File: config.mk
export PLATFORM = ihp-sg13g2
export DESIGN_NAME = alu_share_arbiter
export DESIGN_NICKNAME = d
export VERILOG_FILES = /design/src/rtl/alu_share_arbiter.sv
export SDC_FILE = /design/constraint.sdc
export NUM_CORES = 1
export LEC_CHECK = 0
export BUFFER_PORTS_ARGS = -buffer_cell sg13g2_buf_4
export CAP_MARGIN = 20
export CORE_MARGIN = 20
export CORE_UTILIZATION = 44
export DETAILED_ROUTE_END_ITERATION = 7
export PLACE_DENSITY_LB_ADDON = 0.05
export SYNTH_ARGS = -nofsm -noshare
export SYNTH_HDL_FRONTEND = slang
export SYNTH_SLANG_ARGS = --single-unit
File: constraint.sdc
create_clock -name clk -period 1 [get_ports clk]
set_input_delay 0.05 -clock clk [delete_from_list [all_inputs] [get_ports clk]]
set_output_delay 0.05 -clock clk [all_outputs]
set_load 0.05 [all_outputs]
File: src/rtl/alu_share_arbiter.sv
// rtl/alu_share_arbiter.sv - arbitrates one shared ALU between core and coprocessor (IDLE/EXEC/RESP)
// Optional round-robin conflict resolution: ALU_ARB_RR_EN (undefined = core has fixed priority)
module alu_share_arbiter #(
    parameter int XLEN = 32
) (
    input  logic            clk,
    input  logic            rst_n,
    input  logic            core_req_valid,
    output logic            core_req_ready,
    input  logic [3:0]      core_req_ctrl,
    input  logic [XLEN-1:0] core_req_a,
    input  logic [XLEN-1:0] core_req_b,
    output logic            core_rsp_valid,
    input  logic            core_rsp_ready,
    output logic [XLEN-1:0] core_rsp_data,
    output logic            core_rsp_zero,
    output logic            core_rsp_err,
    input  logic            cop_req_valid,
    output logic            cop_req_ready,
    input  logic [3:0]      cop_req_ctrl,
    input  logic [XLEN-1:0] cop_req_a,
    input  logic [XLEN-1:0] cop_req_b,
    output logic            cop_rsp_valid,
    input  logic            cop_rsp_ready,
    output logic [XLEN-1:0] cop_rsp_data,
    output logic            cop_rsp_zero,
    output logic            cop_rsp_err,
    output logic [3:0]      alu_ctrl_o,
    output logic [XLEN-1:0] alu_a_o,
    output logic [XLEN-1:0] alu_b_o,
    input  logic [XLEN-1:0] alu_result_i,
    input  logic            alu_zero_i,
    output logic            busy
);
    localparam logic [3:0] CTRL_ADD = 4'b0010;

    typedef enum logic [1:0] {IDLE, EXEC, RESP} state_t;

    state_t          state;
    logic            owner_cop;
    logic            grant_cop;
    logic            accept;
    logic            legal;
    logic            rsp_done;
    logic [3:0]      sel_ctrl;
    logic [XLEN-1:0] sel_a;
    logic [XLEN-1:0] sel_b;
    logic [XLEN-1:0] rsp_data;
    logic            rsp_zero;
    logic            rsp_err;

`ifdef ALU_ARB_RR_EN
    logic last_cop;
`endif

    always_comb begin
        grant_cop = 1'b0;
        if (cop_req_valid && !core_req_valid) begin
            grant_cop = 1'b1;
        end
`ifdef ALU_ARB_RR_EN
        else if (cop_req_valid && core_req_valid) begin
            grant_cop = !last_cop;
        end
`endif
    end

    assign core_req_ready = rst_n && (state == IDLE) && core_req_valid && !grant_cop;
    assign cop_req_ready  = rst_n && (state == IDLE) && cop_req_valid && grant_cop;
    assign accept         = core_req_ready || cop_req_ready;

    assign sel_ctrl = grant_cop ? cop_req_ctrl : core_req_ctrl;
    assign sel_a    = grant_cop ? cop_req_a    : core_req_a;
    assign sel_b    = grant_cop ? cop_req_b    : core_req_b;

    always_comb begin
        case (sel_ctrl)
            4'b0000, 4'b0001, 4'b0010, 4'b0110, 4'b0111,
            4'b1000, 4'b1001, 4'b1010, 4'b1011, 4'b1100: legal = 1'b1;
            default:                                     legal = 1'b0;
        endcase
    end

    assign rsp_done = owner_cop ? cop_rsp_ready : core_rsp_ready;

    // alu_*_o double as the latched operand registers; they only hold a request during EXEC
    always_ff @(posedge clk) begin
        if (!rst_n) begin
            state          <= IDLE;
            owner_cop      <= 1'b0;
            core_rsp_valid <= 1'b0;
            cop_rsp_valid  <= 1'b0;
            rsp_data       <= '0;
            rsp_zero       <= 1'b0;
            rsp_err        <= 1'b0;
            alu_ctrl_o     <= CTRL_ADD;
            alu_a_o        <= '0;
            alu_b_o        <= '0;
`ifdef ALU_ARB_RR_EN
            last_cop       <= 1'b1;
`endif
        end else begin
            case (state)
                IDLE: begin
                    if (accept) begin
                        owner_cop <= grant_cop;
`ifdef ALU_ARB_RR_EN
                        last_cop  <= grant_cop;
`endif
                        if (legal) begin
                            alu_ctrl_o <= sel_ctrl;
                            alu_a_o    <= sel_a;
                            alu_b_o    <= sel_b;
                            state      <= EXEC;
                        end else begin
                            rsp_data       <= '0;
                            rsp_zero       <= 1'b0;
                            rsp_err        <= 1'b1;
                            core_rsp_valid <= !grant_cop;
                            cop_rsp_valid  <= grant_cop;
                            state          <= RESP;
                        end
                    end
                end
                EXEC: begin
                    rsp_data       <= alu_result_i;
                    rsp_zero       <= alu_zero_i;
                    rsp_err        <= 1'b0;
                    core_rsp_valid <= !owner_cop;
                    cop_rsp_valid  <= owner_cop;
                    alu_ctrl_o     <= CTRL_ADD;
                    alu_a_o        <= '0;
                    alu_b_o        <= '0;
                    state          <= RESP;
                end
                RESP: begin
                    if (rsp_done) begin
                        core_rsp_valid <= 1'b0;
                        cop_rsp_valid  <= 1'b0;
                        state          <= IDLE;
                    end
                end
                default: state <= IDLE;
            endcase
        end
    end

    assign core_rsp_data = rsp_data;
    assign core_rsp_zero = rsp_zero;
    assign core_rsp_err  = rsp_err;
    assign cop_rsp_data  = rsp_data;
    assign cop_rsp_zero  = rsp_zero;
    assign cop_rsp_err   = rsp_err;
    assign busy          = (state != IDLE);

endmodule

* After elaboration in Yosys (flattened, before gate mapping)
Memories as Yosys holds them, arrays and structs flattened.
Index checks and enable logic that the tools add are counted.
** Storage, ports and cells
- Register bits :: 107
- Memory bits (read-only) :: 16
- Word-level logic and storage cells :: 70
- Memories kept :: 1
** Memories
- (no name shown) :: depth 16, width 1, read ports 1, clocked after Yosys merged registers in 0, wr ports 0, RTL line 77 : case (sel_ctrl)
** Operators by class
- Eq/ne operators :: 6
- Mux-type cells :: 34
- Reductions and logical operators :: 19
** Operators with widths (number)
- two-way mux 32 bit :: 8
- case mux 32 bit (2 select lines) :: 3
- two-way mux 4 bit :: 3
- two-way mux 1 bit :: 11
- inequality test 2 bit (second input constant) :: 4
- case mux 4 bit (2 select lines) :: 1
- logical AND 1 bit :: 6
- two-way mux 2 bit :: 3
- case mux 1 bit (3 select lines) :: 2
- case mux 2 bit (3 select lines) :: 1
- AND reduction 3 bit :: 2
- case mux 1 bit (2 select lines) :: 2
- AND reduction 2 bit :: 2
- AND reduction 4 bit :: 1
- nonzero test 2 bit :: 2
- zero test 1 bit :: 3
- nonzero test 3 bit :: 1
- == test 2 x 1 -> 1 bit (second input constant) :: 1
- == test 2 bit (second input constant) :: 1
- zero test 2 bit :: 1
- logical OR 1 bit :: 1

* Depth between registers and ports, before layout
Gate-level depths: netlist (run 1).
- Word-level depth :: 8
- Depth in mapped cells :: 10
- Gate-level depth less buffers :: 6

* Worst setup path before layout (run 1)
OpenSTA, ideal clock, no wires.
- Kind :: flip-flop to flip-flop
- Start :: register state[1]
- End :: register alu_a_o[15]
- Library setup time :: 0.120 ns
- Arrival :: 1.322 ns
- Slack :: -0.442 ns
- Stages on the path, launching flop included :: 11
- Clock period less this slack :: 1.442 ns
- Cell sequence :: dfrbpq_1 buf_8 nor2_2 inv_4 nor3_2 a22oi_1 buf_4 buf_16 buf_16 a21oi_2 nand2b_1
** On the way
- Longest elaborated chain between the ends :: 7
- Elaborated cells on any way between the ends :: 13
- Those cells by class :: eq/ne (3); mux (1); reduce/logical (9)
** RTL lines
- start, declared :: RTL line 39 : state_t state;
- start signal, assigned :: RTL line 89 : state <= IDLE;
- start signal, assigned :: RTL line 114 : state <= EXEC;
- start signal, assigned :: RTL line 121 : state <= RESP;
- zero test 2 bit :: RTL line 69 : assign cop_req_ready = rst_n && (state == IDLE) && cop_req_valid && grant_cop;
- logical AND 1 bit (3 in a row) :: RTL line 69
- named net cop_req_ready :: RTL line 19 : output logic cop_req_ready,
- logical OR 1 bit :: RTL line 70 : assign accept = core_req_ready || cop_req_ready;
- inequality test 2 bit (no line)
- AND reduction 3 bit (no line)
- end signal, assigned :: RTL line 112 : alu_a_o <= sel_a;
- end, declared :: RTL line 29 : output logic [XLEN-1:0] alu_a_o,
The timed path passes the listed nets, and every way through them passes these cells.
A chain may end at the register's enable or synchronous reset.

* Final worst setup path (run 1)
- Start :: register state[0]
- End :: register alu_b_o[2]
** On the way
- Longest elaborated chain between the ends :: 7
- Elaborated cells on any way between the ends :: 13
- Those cells by class :: eq/ne (3); mux (1); reduce/logical (9)
** RTL lines
- zero test 2 bit :: RTL line 68, 69, 103
- logical AND 1 bit :: RTL line 68, 69
- logical AND 1 bit (on tied branches) (2 in a row) :: RTL line 68, 69
- logical OR 1 bit :: RTL line 70
- inequality test 2 bit (no line)
- AND reduction 3 bit (no line)
- end signal, assigned :: RTL line 113 : alu_b_o <= sel_b;
- end, declared :: RTL line 30 : output logic [XLEN-1:0] alu_b_o,
Several ways; a longest one is shown, not always the timed one.

==> results by group, run 1 <==
Run status
  • Outcome: complete, but fails checks
  • Violated checks: max-fanout violations, negative setup slack

Placement
  • Gpl congestion: roughly 0.64
  • Final HPWL DP: approximately 25000 µm
  • IO buf count: approximately 320
  • DP Worst Slack: -0.2491 ns

Worst setup path
  • Req. time, crit path: about 1.2 ns
  • Crit-path max cell delay: about 0.20 ns
  • Setup crit end kind: flop
  • Cell Chain, Critical Path: nor2_2 -> inv_4 -> nor3_2 -> a22oi_1 -> buf_2 -> buf_8 -> buf_16 -> a21oi_2 -> nand2b_1
  • CP arrival: ~1.3 ns
  • Crit path kind: flop to flop
  • Slowest-stage cell, CP: dfrbpq_2
  • Critical-path maximum fanout: 6
  • Startpoint Class: flop

CTS
  • Worst skew pair latency: ~0.30 ns
  • H-tree Lvls: 4
  • CTS clk-pin slew, worst paths: approximately 0.030 ns
  • CTS buffer count: 17
  • Clk root buf: buf_8
  • Clock tree buffer depth: 2
  • TritonCTS clock tree: built
  • Clk sink count: 107

Floorplan
  • Placement row count: 40
  • Die Span Y: between 150 and 200 µm
  • Core area: about 24000 µm²
  • Die area: 38520 µm²
  • Die width: about 200 µm
  • Starting Density: between 40 and 50%
  • Tap cells: 0
  • I/O pins: ~320

Flow run
  • MaxCap Viol Count: 0

Logic synthesis
  • Synthesized area: about 11000 µm²
  • Avg Inst Size Synth: between 15 and 20 µm²
  • Synth unique cells: 31
  • Register area share after synthesis: about half
  • Flops & latches, synth: between 100 and 150
  • Post-synthesis instance total: around 630
  • Yosys Warn Count: 1

STA
  • Final setup fails: 102
  • Min Tclk post-route: 1.137 ns
  • Achievable frequency: 0.8798 GHz
  • RSZ-0062 raised after global routing: yes
  • Slew headroom: roughly 90%
  • Tightest Pin Transition: around 0.25 ns
  • Fin worst setup slack: -0.1367 ns
  • Fin Hold WS: between 0.015 and 0.02 ns
  • Final Slew Violations: 0
  • Layout Skew: 0.004464 ns
  • Max-fanout violation count: 1
  • Period utilisation layout: 113.7%
  • Hold Vio Cnt, Final: 0

Cells and area
  • # diodes: 0
  • Ratio of cells with drive above 1 in the final layout: between 30% and 40%
  • Area added between synthesis and finish: 81.05%
  • Nets: 1372
  • FILL cells: ~800

Pwr
  • Power per cell area: around 700 nW/µm²
  • Tot Pwr: between 10 and 15 mW
  • Leak: ~500 nW
  • Max VDD drop: 24.07 mV

Global routing
  • Number of global-route vias before repair: around 6300
  • Initial antenna violation count: 0
  • Largest net degree at the start of global routing: 17
  • Global route overflow: 0
  • First-pass GRT wire length: 49440 µm
  • GR Util All Layers: 11.39%

Drt
  • Routed vias: between 6000 and 7000
  • Post-DR wirelength/cell: approximately 28 µm
  • DR vias/cell: just over 5
  • ANT nets after route: 0
  • Initial DRC count: just over 300
  • Post-Route WL: about 34000 µm
  • TritonRoute pass-1 iters: 6
  • Remaining DRCs: 0

Hold path
  • Hold WC Path Type: input port to flop
## cell usage in the layout (no fill, tap or decap), drive strengths merged
| cell type | netlist | final |
|---|---|---|
| tiehi | 1 | 107 |
| a221oi | 5 | 5 |
| xor2 | 1 | 1 |
| xnor2 | 1 | 1 |
| nand2 | 100 | 100 |
| a21oi | 35 | 35 |
| dfrbpq | 107 | 107 |
| inv | 6 | 11 |
| mux2 | 37 | 37 |
| a22oi | 2 | 2 |
| or2 | 1 | 1 |
| a21o | 35 | 35 |
| nand2b | 57 | 57 |
| and2 | 34 | 34 |
| and3 | 2 | 2 |
| nor2b | 12 | 12 |
| nand3 | 67 | 67 |
| nor3 | 3 | 3 |
| dlygate4sd3 | 0 | 87 |
| o21ai | 24 | 24 |
| nor2 | 13 | 13 |
| buf | 82 | 459 |
## cell families (layout without fill, tap and decap cells)
kind of cell,after synthesis,after routing,share of synthesized area [%]
XOR/XNOR,2,2,0.2702
other,1,107,0.06755
AO/OA/AOI/OAI,101,101,11.57
buffers and inverters,88,557,10.30
multiplexers,37,37,6.248
AND/OR/NAND/NOR,289,289,22.76
flip-flops,107,107,48.78
## routing by layer
| layer | vias to the layer above | track usage, % | wire (µm) |
|---|---|---|---|
| Metal1 | 3177 | - | - |
| Metal2 | 2773 | 31.04 | 19650 |
| Metal3 | 128 | 16.14 | 13430 |
| Metal4 | 9 | 0.1147 | 670 |
| Metal5 | - | 0 | 19 |
## power breakdown
| group | internal (mW) | switching [mW] |
|---|---|---|
| combinational | 1.82 | 1.69 |
| clock | 2.41 | 1.24 |
| sequential | 6.28 | 0.164 |
| total | 10.5 | 3.10 |
## worst max-delay path: cells and delay by family (launching register included)
family | cells | cell delay (ns)
AO/OA/AOI/OAI | 2 | 0.19
buffers and inverters | 4 | 0.35
flip-flops | 1 | 0.20
AND/OR/NAND/NOR | 3 | 0.27
## synthesized netlist by cell type
library cell | number | area (µm²)
and2_1 | 34 | 308.4
inv_4 | 1 | 10.89
a221oi_1 | 5 | 72.58
inv_1 | 4 | 21.77
nand2b_1 | 57 | 517.1
buf_1 | 51 | 370.1
nor3_2 | 2 | 32.66
a21oi_2 | 31 | 450.0
xnor2_1 | 1 | 14.52
buf_16 | 5 | 226.8
o21ai_1 | 24 | 217.7
nor3_1 | 1 | 9.072
tiehi | 1 | 7.258
inv_2 | 1 | 7.258
nand3_1 | 67 | 607.8
a22oi_1 | 2 | 21.70
a21o_1 | 35 | 444.5
nor2_1 | 12 | 87.09
a21oi_1 | 4 | 36.29
nor2_2 | 1 | 10.89
nand2_1 | 100 | 725.8
nor2b_1 | 11 | 99.79
or2_1 | 1 | 9.072
buf_4 | 3 | 43.55
and3_1 | 2 | 25.40
buf_8 | 15 | 353.8
mux2_1 | 37 | 671.3
nor2b_2 | 1 | 12.70
xor2_1 | 1 | 14.52
dfrbpq_1 | 107 | 5242
buf_2 | 8 | 72.58
## repair_timing
item	in CTS	in global routing
hold buffers	87	0
setup buffers	13	8
gates resized for setup	57	21
endpoints found under the setup margin	103	105
pin swaps	47	14
hold endpoints to repair	62	0
## layout make-up
class	instances	area, µm²	area share [%]
sequential	107	5244	26.95
clock inverter	5	27.22	0.1399
timing repair buffer	529	8207	42.18
tie	107	776.6	3.992
multi-input combinational	429	4409	22.66
clock buffer	17	749.3	3.852
inverter	6	41.73	0.2145
## state kept, by name, indices dropped and copies added, names as in the netlist
signal          count
alu_a_o            32
alu_b_o            32
cop_rsp_data       32
alu_ctrl_o          4
state               2
cop_rsp_err         1
cop_rsp_valid       1
cop_rsp_zero        1
core_rsp_valid      1
owner_cop           1
## stage by stage
stage                     util [%]  TNS (ns)  instance area, µm²  std cells
after global placement       68.98    -14.51               16270       1071
after CTS                    81.53    -8.893               19230       1194
after detailed placement     69.05    -19.33               16290       1073
after global routing         82.48    -14.42               19450       1200
after floorplan                  -    -28.60               11540        731
final                        82.48    -8.748               19450       1200
## path summary, 6_finish.rpt
path / cells past startpoint / start / slack [ns] / to
max reg2reg: 9 / state[0]$_SDFFE_PN0P_ / -0.14 / alu_b_o[2]$_SDFFE_PN0P_
min: 4 / core_req_a[21] / 0.02 / alu_a_o[21]$_SDFFE_PN0P_
min reg2reg: 2 / alu_b_o[28]$_SDFFE_PN0P_ / 0.29 / alu_b_o[28]$_SDFFE_PN0P_
max: 9 / state[0]$_SDFFE_PN0P_ / -0.14 / alu_b_o[2]$_SDFFE_PN0P_
Note: power is estimated with default switching activity, not from simulation.
==> inputs of run 2 (changes only) <==
- CELL_PAD_IN_SITES_DETAIL_PLACEMENT: unset -> 1
- CELL_PAD_IN_SITES_GLOBAL_PLACEMENT: unset -> 2
- CORE_UTILIZATION: 44 -> 27
==> run 2 against run 1 <==
The flow still finishes with violations (max-fanout violations, negative setup slack). Utilization is 32 points lower. Worst setup slack improved by 0.024 ns. Critical path depth unchanged. Combinational power is 1% higher. Wire length is 2.7% higher. Via count is 4.9% lower. Worst hold slack improved by 0.0072 ns. Total power grew 0.40%. Final area grew 1.3%. Sequential power about the same. Clock skew shrank 0.0023 ns. Cell count grew 0.83%. Critical endpoint is now alu_a_o[25]$_SDFFE_PN0P_. Largest cell class unchanged.
==> results by group, run 2 (synthesized netlist as in run 1, its figures left out) <==
Placement
  • Final HPWL DP: ~29000 µm
  • Gpl congestion: 0.6028
  • IO buf count: around 320
  • Area after DPL: 16550 µm²
  • Inst Count DP: about 1100
  • DP Worst Slack: -0.2699 ns

Global routing
  • Number of global-route vias before repair: about 6500
  • GR Util All Layers: a little under 8%
  • GR peak layer: Metal2
  • Metal3 usage: around an eighth
  • Initial antenna violation count: 0
  • Largest net degree at the start of global routing: 17
  • Grt Metal4 use: 0%
  • Global route overflow: 0
  • GR Util Metal2: approximately a fifth
  • First-pass GRT wire length: just over 50000 µm

STA
  • Layout Skew: about 0.0022 ns
  • Period utilisation layout: 111.3%
  • Slew headroom: about nine tenths
  • Max-fanout violation count: 1
  • RSZ-0062 raised after global routing: yes
  • Fin Hold WS: around 0.025 ns
  • Hold Vio Cnt, Final: 0
  • Min Tclk post-route: between 1 and 1.5 ns
  • Final Slew Violations: 0
  • Setup total negative slack: -7.618 ns
  • Tightest Pin Transition: around 0.23 ns
  • Final setup fails: 99
  • Fin worst setup slack: -0.1129 ns
  • Achievable frequency: approximately 0.9 GHz

Drt
  • Metal4 wire len: slightly above 100 µm
  • Routed vias: 5788
  • Post-Route WL: 34690 µm
  • Wl on Metal2: around 19000 µm
  • Initial DRC count: between 150 and 200
  • ANT nets after route: 0
  • Metal3 wire length: roughly 15000 µm
  • Post-DR wirelength/cell: 28.67 µm
  • TritonRoute pass-1 iters: 4
  • Remaining DRCs: 0
  • DR vias/cell: 4.783

Hold path
  • Hold Path Sink: alu_a_o[13]$_SDFFE_PN0P_
  • Hold WC Path Type: input port to flop
  • Worst Hold Launch: core_req_a[13]
  • Hold path depth: 4

Run status
  • Violated checks: max-fanout violations, negative setup slack
  • Outcome: complete, but fails checks

Worst setup path
  • Setup crit end kind: flop
  • Req. time, crit path: ~1.2 ns
  • Worst R2R Setup Slack: -0.11 ns
  • Crit path kind: flop to flop
  • Cells on worst reg2reg path: 9
  • Critical-path maximum fanout: 8
  • Startpoint Class: flop
  • CP arrival: 1.29 ns
  • Reg2reg start: state[1]$_SDFFE_PN0P_
  • RR Endpoint: alu_a_o[25]$_SDFFE_PN0P_

CTS
  • Clk root buf: buf_8
  • CTS buffer count: 17
  • Clock tree buffer depth: 2
  • Clk sink count: around 110
  • CTS clk-pin slew, worst paths: about 0.03 ns
  • TritonCTS clock tree: built
  • Worst skew pair latency: 0.30 ns
  • H-tree Lvls: 4

Pwr
  • Leak: 1324 nW
  • Max VDD drop: just under 20 mV
  • Power per cell area: 693.7 nW/µm²
  • Tot Pwr: about 14 mW

Floorplan
  • Tap cells: 0
  • Die width: roughly 240 µm
  • Core area: between 30000 and 40000 µm²
  • Placement row count: 52
  • I/O pins: around 320
  • Die area: 57360 µm²
  • Starting Density: 27.44%
  • Die Span Y: ~240 µm

Cells and area
  • Post-route non-filler standard cell count: around 1200
  • # diodes: 0
  • Fin util: around half
  • Area added between synthesis and finish: 83.35%
  • Most common cell after layout, fill and taps aside: buf_4
  • Commonest cells after routing, fill and taps aside: buf_4, tiehi, dfrbpq_1
  • Design area: 19700 µm²
  • Nets: 1382
  • Ratio of cells with drive above 1 in the final layout: about 37%

Flow run
  • MaxCap Viol Count: 0
run 2: changes by cell type in the layout (fill, tap and decap cells not counted), sizes merged:
cell,delta
buf,+7
dlygate4sd3,+3
run 2: how the worst max path moves through the flow:
| stage | from | endpoint | depth (start not counted) |
|---|---|---|---|
| after floorplan | state[1]$_SDFFE_PN0P_ | alu_a_o[15]$_SDFFE_PN0P_ | 10 |
| after global placement | cop_req_ctrl[1] | alu_a_o[20]$_SDFFE_PN0P_ | 9 |
| after detailed placement | cop_req_ctrl[0] | alu_b_o[6]$_SDFFE_PN0P_ | 10 |
| after CTS | state[0]$_SDFFE_PN0P_ | alu_b_o[5]$_SDFFE_PN0P_ | 9 |
| after global routing | state[1]$_SDFFE_PN0P_ | alu_b_o[2]$_SDFFE_PN0P_ | 9 |
| final | state[1]$_SDFFE_PN0P_ | alu_a_o[25]$_SDFFE_PN0P_ | 9 |
run 2: critical path: stages (launching register included):
cell and delay (ns):
dfrbpq_2 0.19, nor2_2 0.09, inv_4 0.05, nor3_2 0.09
a22oi_1 0.13, buf_8 0.13, buf_16 0.09, buf_16 0.08
a21oi_2 0.06, nand2b_1 0.07
run 2: final cells by class:
cell class	count	area [µm²]
Fill cell	2561	19450
Timing Repair Buffer	539	8453
Sequential cell	107	5245
Multi-Input combinational cell	429	4409
Tie cell	107	776.6
Clock buffer	17	749.3
Inverter	6	39.92
Clock inverter	5	27.22
run 2: where the power goes:
part           internal, mW  switching, mW
combinational          1.85           1.70
clock                  2.41           1.26
sequential             6.29          0.159
total                  10.5           3.12
run 2: timing repair:
| action | in CTS | in global routing |
|---|---|---|
| hold buffers | 90 | 0 |
| endpoints found under the setup margin | 107 | 107 |
| gates cloned | 0 | 0 |
| setup buffers | 13 | 7 |
| gates resized for setup | 53 | 36 |
| hold endpoints to repair | 63 | 0 |
| pin swaps | 10 | 33 |
run 2: per-layer routing:
layer,vias up,part of all wire [%]
Metal4,0,0.29
Metal3,23,44
Metal2,2560,56
Metal5,-,0
Metal1,3205,-
==> inputs of run 3 (changes only) <==
- CORE_UTILIZATION: 27 -> 30
- clock period: 1 -> 1.1 ns (I/O delays scaled with it)
==> run 3 against run 2 <==
The flow still finishes with violations (max-fanout violations, negative setup slack). Sequential power shrank 9.0%. Global-route usage grew 0.47 points. Final area shrank 2.0%. Clock skew grew 0.0018 ns. Sequential cell count is the same. Die area shrank 8.4%. Critical path type unchanged.
==> results by group, run 3 (synthesized netlist as in run 1, its figures left out) <==
Run status
  • Outcome: complete, but fails checks
  • Violated checks: max-fanout violations, negative setup slack

Drt
  • TritonRoute pass-1 iters: 4
  • Post-Route WL: 34090 µm
  • DR vias/cell: just under 5
  • Routed vias: 5726
  • ANT nets after route: 0
  • Initial DRC count: 223
  • Post-DR wirelength/cell: 28.74 µm
  • Remaining DRCs: 0

CTS
  • Worst skew pair latency: roughly 0.3 ns
  • Clock tree buffer depth: 2
  • Clk root buf: buf_8
  • CTS buffer count: 17
  • Clk sink count: around 110
  • H-tree Lvls: 4
  • CTS clk-pin slew, worst paths: 0.03 ns
  • TritonCTS clock tree: built

STA
  • Fin worst setup slack: -0.07017 ns
  • Max-fanout violation count: 1
  • Final setup fails: between 60 and 70
  • Layout Skew: about 0.0039 ns
  • Period utilisation layout: 106.4%
  • Achievable frequency: about 0.85 GHz
  • Slew headroom: around nine tenths
  • Tightest Pin Transition: roughly 0.24 ns
  • Hold Vio Cnt, Final: 0
  • Min Tclk post-route: 1.170 ns
  • RSZ-0062 raised after global routing: yes
  • Final Slew Violations: 0

Floorplan
  • Die area: around 53000 µm²
  • Core area: approximately 35000 µm²
  • Starting Density: a little under a third
  • Placement row count: 49
  • Die width: roughly 230 µm
  • Die Span Y: approximately 230 µm
  • Tap cells: 0
  • I/O pins: about 320

Global routing
  • Largest net degree at the start of global routing: 17
  • Initial antenna violation count: 0
  • First-pass GRT wire length: 49380 µm
  • GR Util All Layers: 8.386%
  • Number of global-route vias before repair: 6528
  • Global route overflow: 0

Worst setup path
  • Slowest-stage cell, CP: dfrbpq_2
  • Crit path kind: flop to flop
  • Setup crit end kind: flop
  • Cell Chain, Critical Path: nor2_2 -> inv_4 -> nor3_2 -> a22oi_1 -> buf_8 -> buf_2 -> buf_8 -> nor2b_1 -> o21ai_1
  • Req. time, crit path: ~1.3 ns
  • Most frequent CP cell: buf_8
  • Worst R2R Setup Slack: -0.07 ns
  • CP arrival: approximately 1.3 ns
  • Crit-path max cell delay: roughly 0.19 ns
  • Critical-path maximum fanout: 6
  • Startpoint Class: flop

Pwr
  • Leak: ~1100 nW
  • Tot Pwr: 12.35 mW
  • Max VDD drop: roughly 18 mV
  • Power per cell area: between 600 and 700 nW/µm²

Cells and area
  • Nets: roughly 1400
  • Commonest cells after routing, fill and taps aside: buf_4, tiehi, dfrbpq_1
  • # diodes: 0
  • Ratio of cells with drive above 1 in the final layout: 37.52%
  • Area added between synthesis and finish: 79.75%
  • Most common cell after layout, fill and taps aside: buf_4
  • Design area: 19310 µm²
  • Fin util: 55.28%

Flow run
  • MaxCap Viol Count: 0

Hold path
  • Hold WC Path Type: input port to flop

Placement
  • Area after DPL: between 15000 and 20000 µm²
  • Final HPWL DP: approximately 28000 µm
  • Gpl congestion: 0.5731
  • IO buf count: 315
==> run 3: cell count changes in the layout (fill, tap and decap cells not counted), sizes merged <==
cell / before / now
buf: 466 / 452
dlygate4sd3: 90 / 80
==> run 3: timing repair <==
action                                 4_1_cts  5_1_grt
setup buffers                                9       13
setup endpoints to repair                   98       94
pin swaps                                   13       32
endpoints found under the hold margin       60        3
hold buffers                                77        3
gates resized for setup                     29       50
==> run 3: per-layer routing <==
metal | up-vias | global-route usage, % | wire length, µm
Metal1 | 3151 | - | -
Metal2 | 2531 | 21.82 | 19180
Metal3 | 44 | 12.65 | 14510
Metal4 | 0 | 0.07564 | 394
Metal5 | - | 0 | 0
==> run 3: path summary, 6_finish.rpt <==
path / from / to / cells past startpoint
max: state[1]$_SDFFE_PN0P_ / alu_ctrl_o[1]$_SDFFE_PN1P_ / 9
min: cop_req_a[17] / alu_a_o[17]$_SDFFE_PN0P_ / 4
max reg2reg: state[1]$_SDFFE_PN0P_ / alu_ctrl_o[1]$_SDFFE_PN1P_ / 9
min reg2reg: alu_b_o[24]$_SDFFE_PN0P_ / alu_b_o[24]$_SDFFE_PN0P_ / 2
==> run 3: final cells by class <==
type	count	area, µm²
timing repair buffer	515	8074
inverter	6	39.92
sequential	107	5245
multi-input combinational	429	4402
clock buffer	17	749.3
tie	107	776.6
clock inverter	5	27.22
fill	2238	15630
==> run 3: power breakdown <==
group	internal, mW	switching (mW)
Combinational	1.62	1.52
Clock	2.19	1.16
Sequential	5.71	0.148
Total	9.53	2.82
==> run 3: metrics by stage <==
stage / worst slack (ns) / TNS [ns] / hold WS, ns / cells
floorplan: -0.3258 / -21.70 / 0.1736 / 731
global route: -0.1581 / -8.894 / 0.001572 / 1186
global placement: -0.08881 / -4.781 / 0.2460 / 1067
CTS: -0.05835 / -2.188 / 0.0003833 / 1175
detailed placement: -0.1813 / -8.623 / 0.2468 / 1067
finish: -0.07017 / -2.630 / 0.01006 / 1186
==> run 3: critical path, delay by kind of cell (launching register included) <==
kind / cells / cell delay, ns
AOI/OAI and AO/OA: 2 / 0.21
and+or+nand+nor: 3 / 0.30
buffers and inverters: 4 / 0.35
DFF: 1 / 0.19
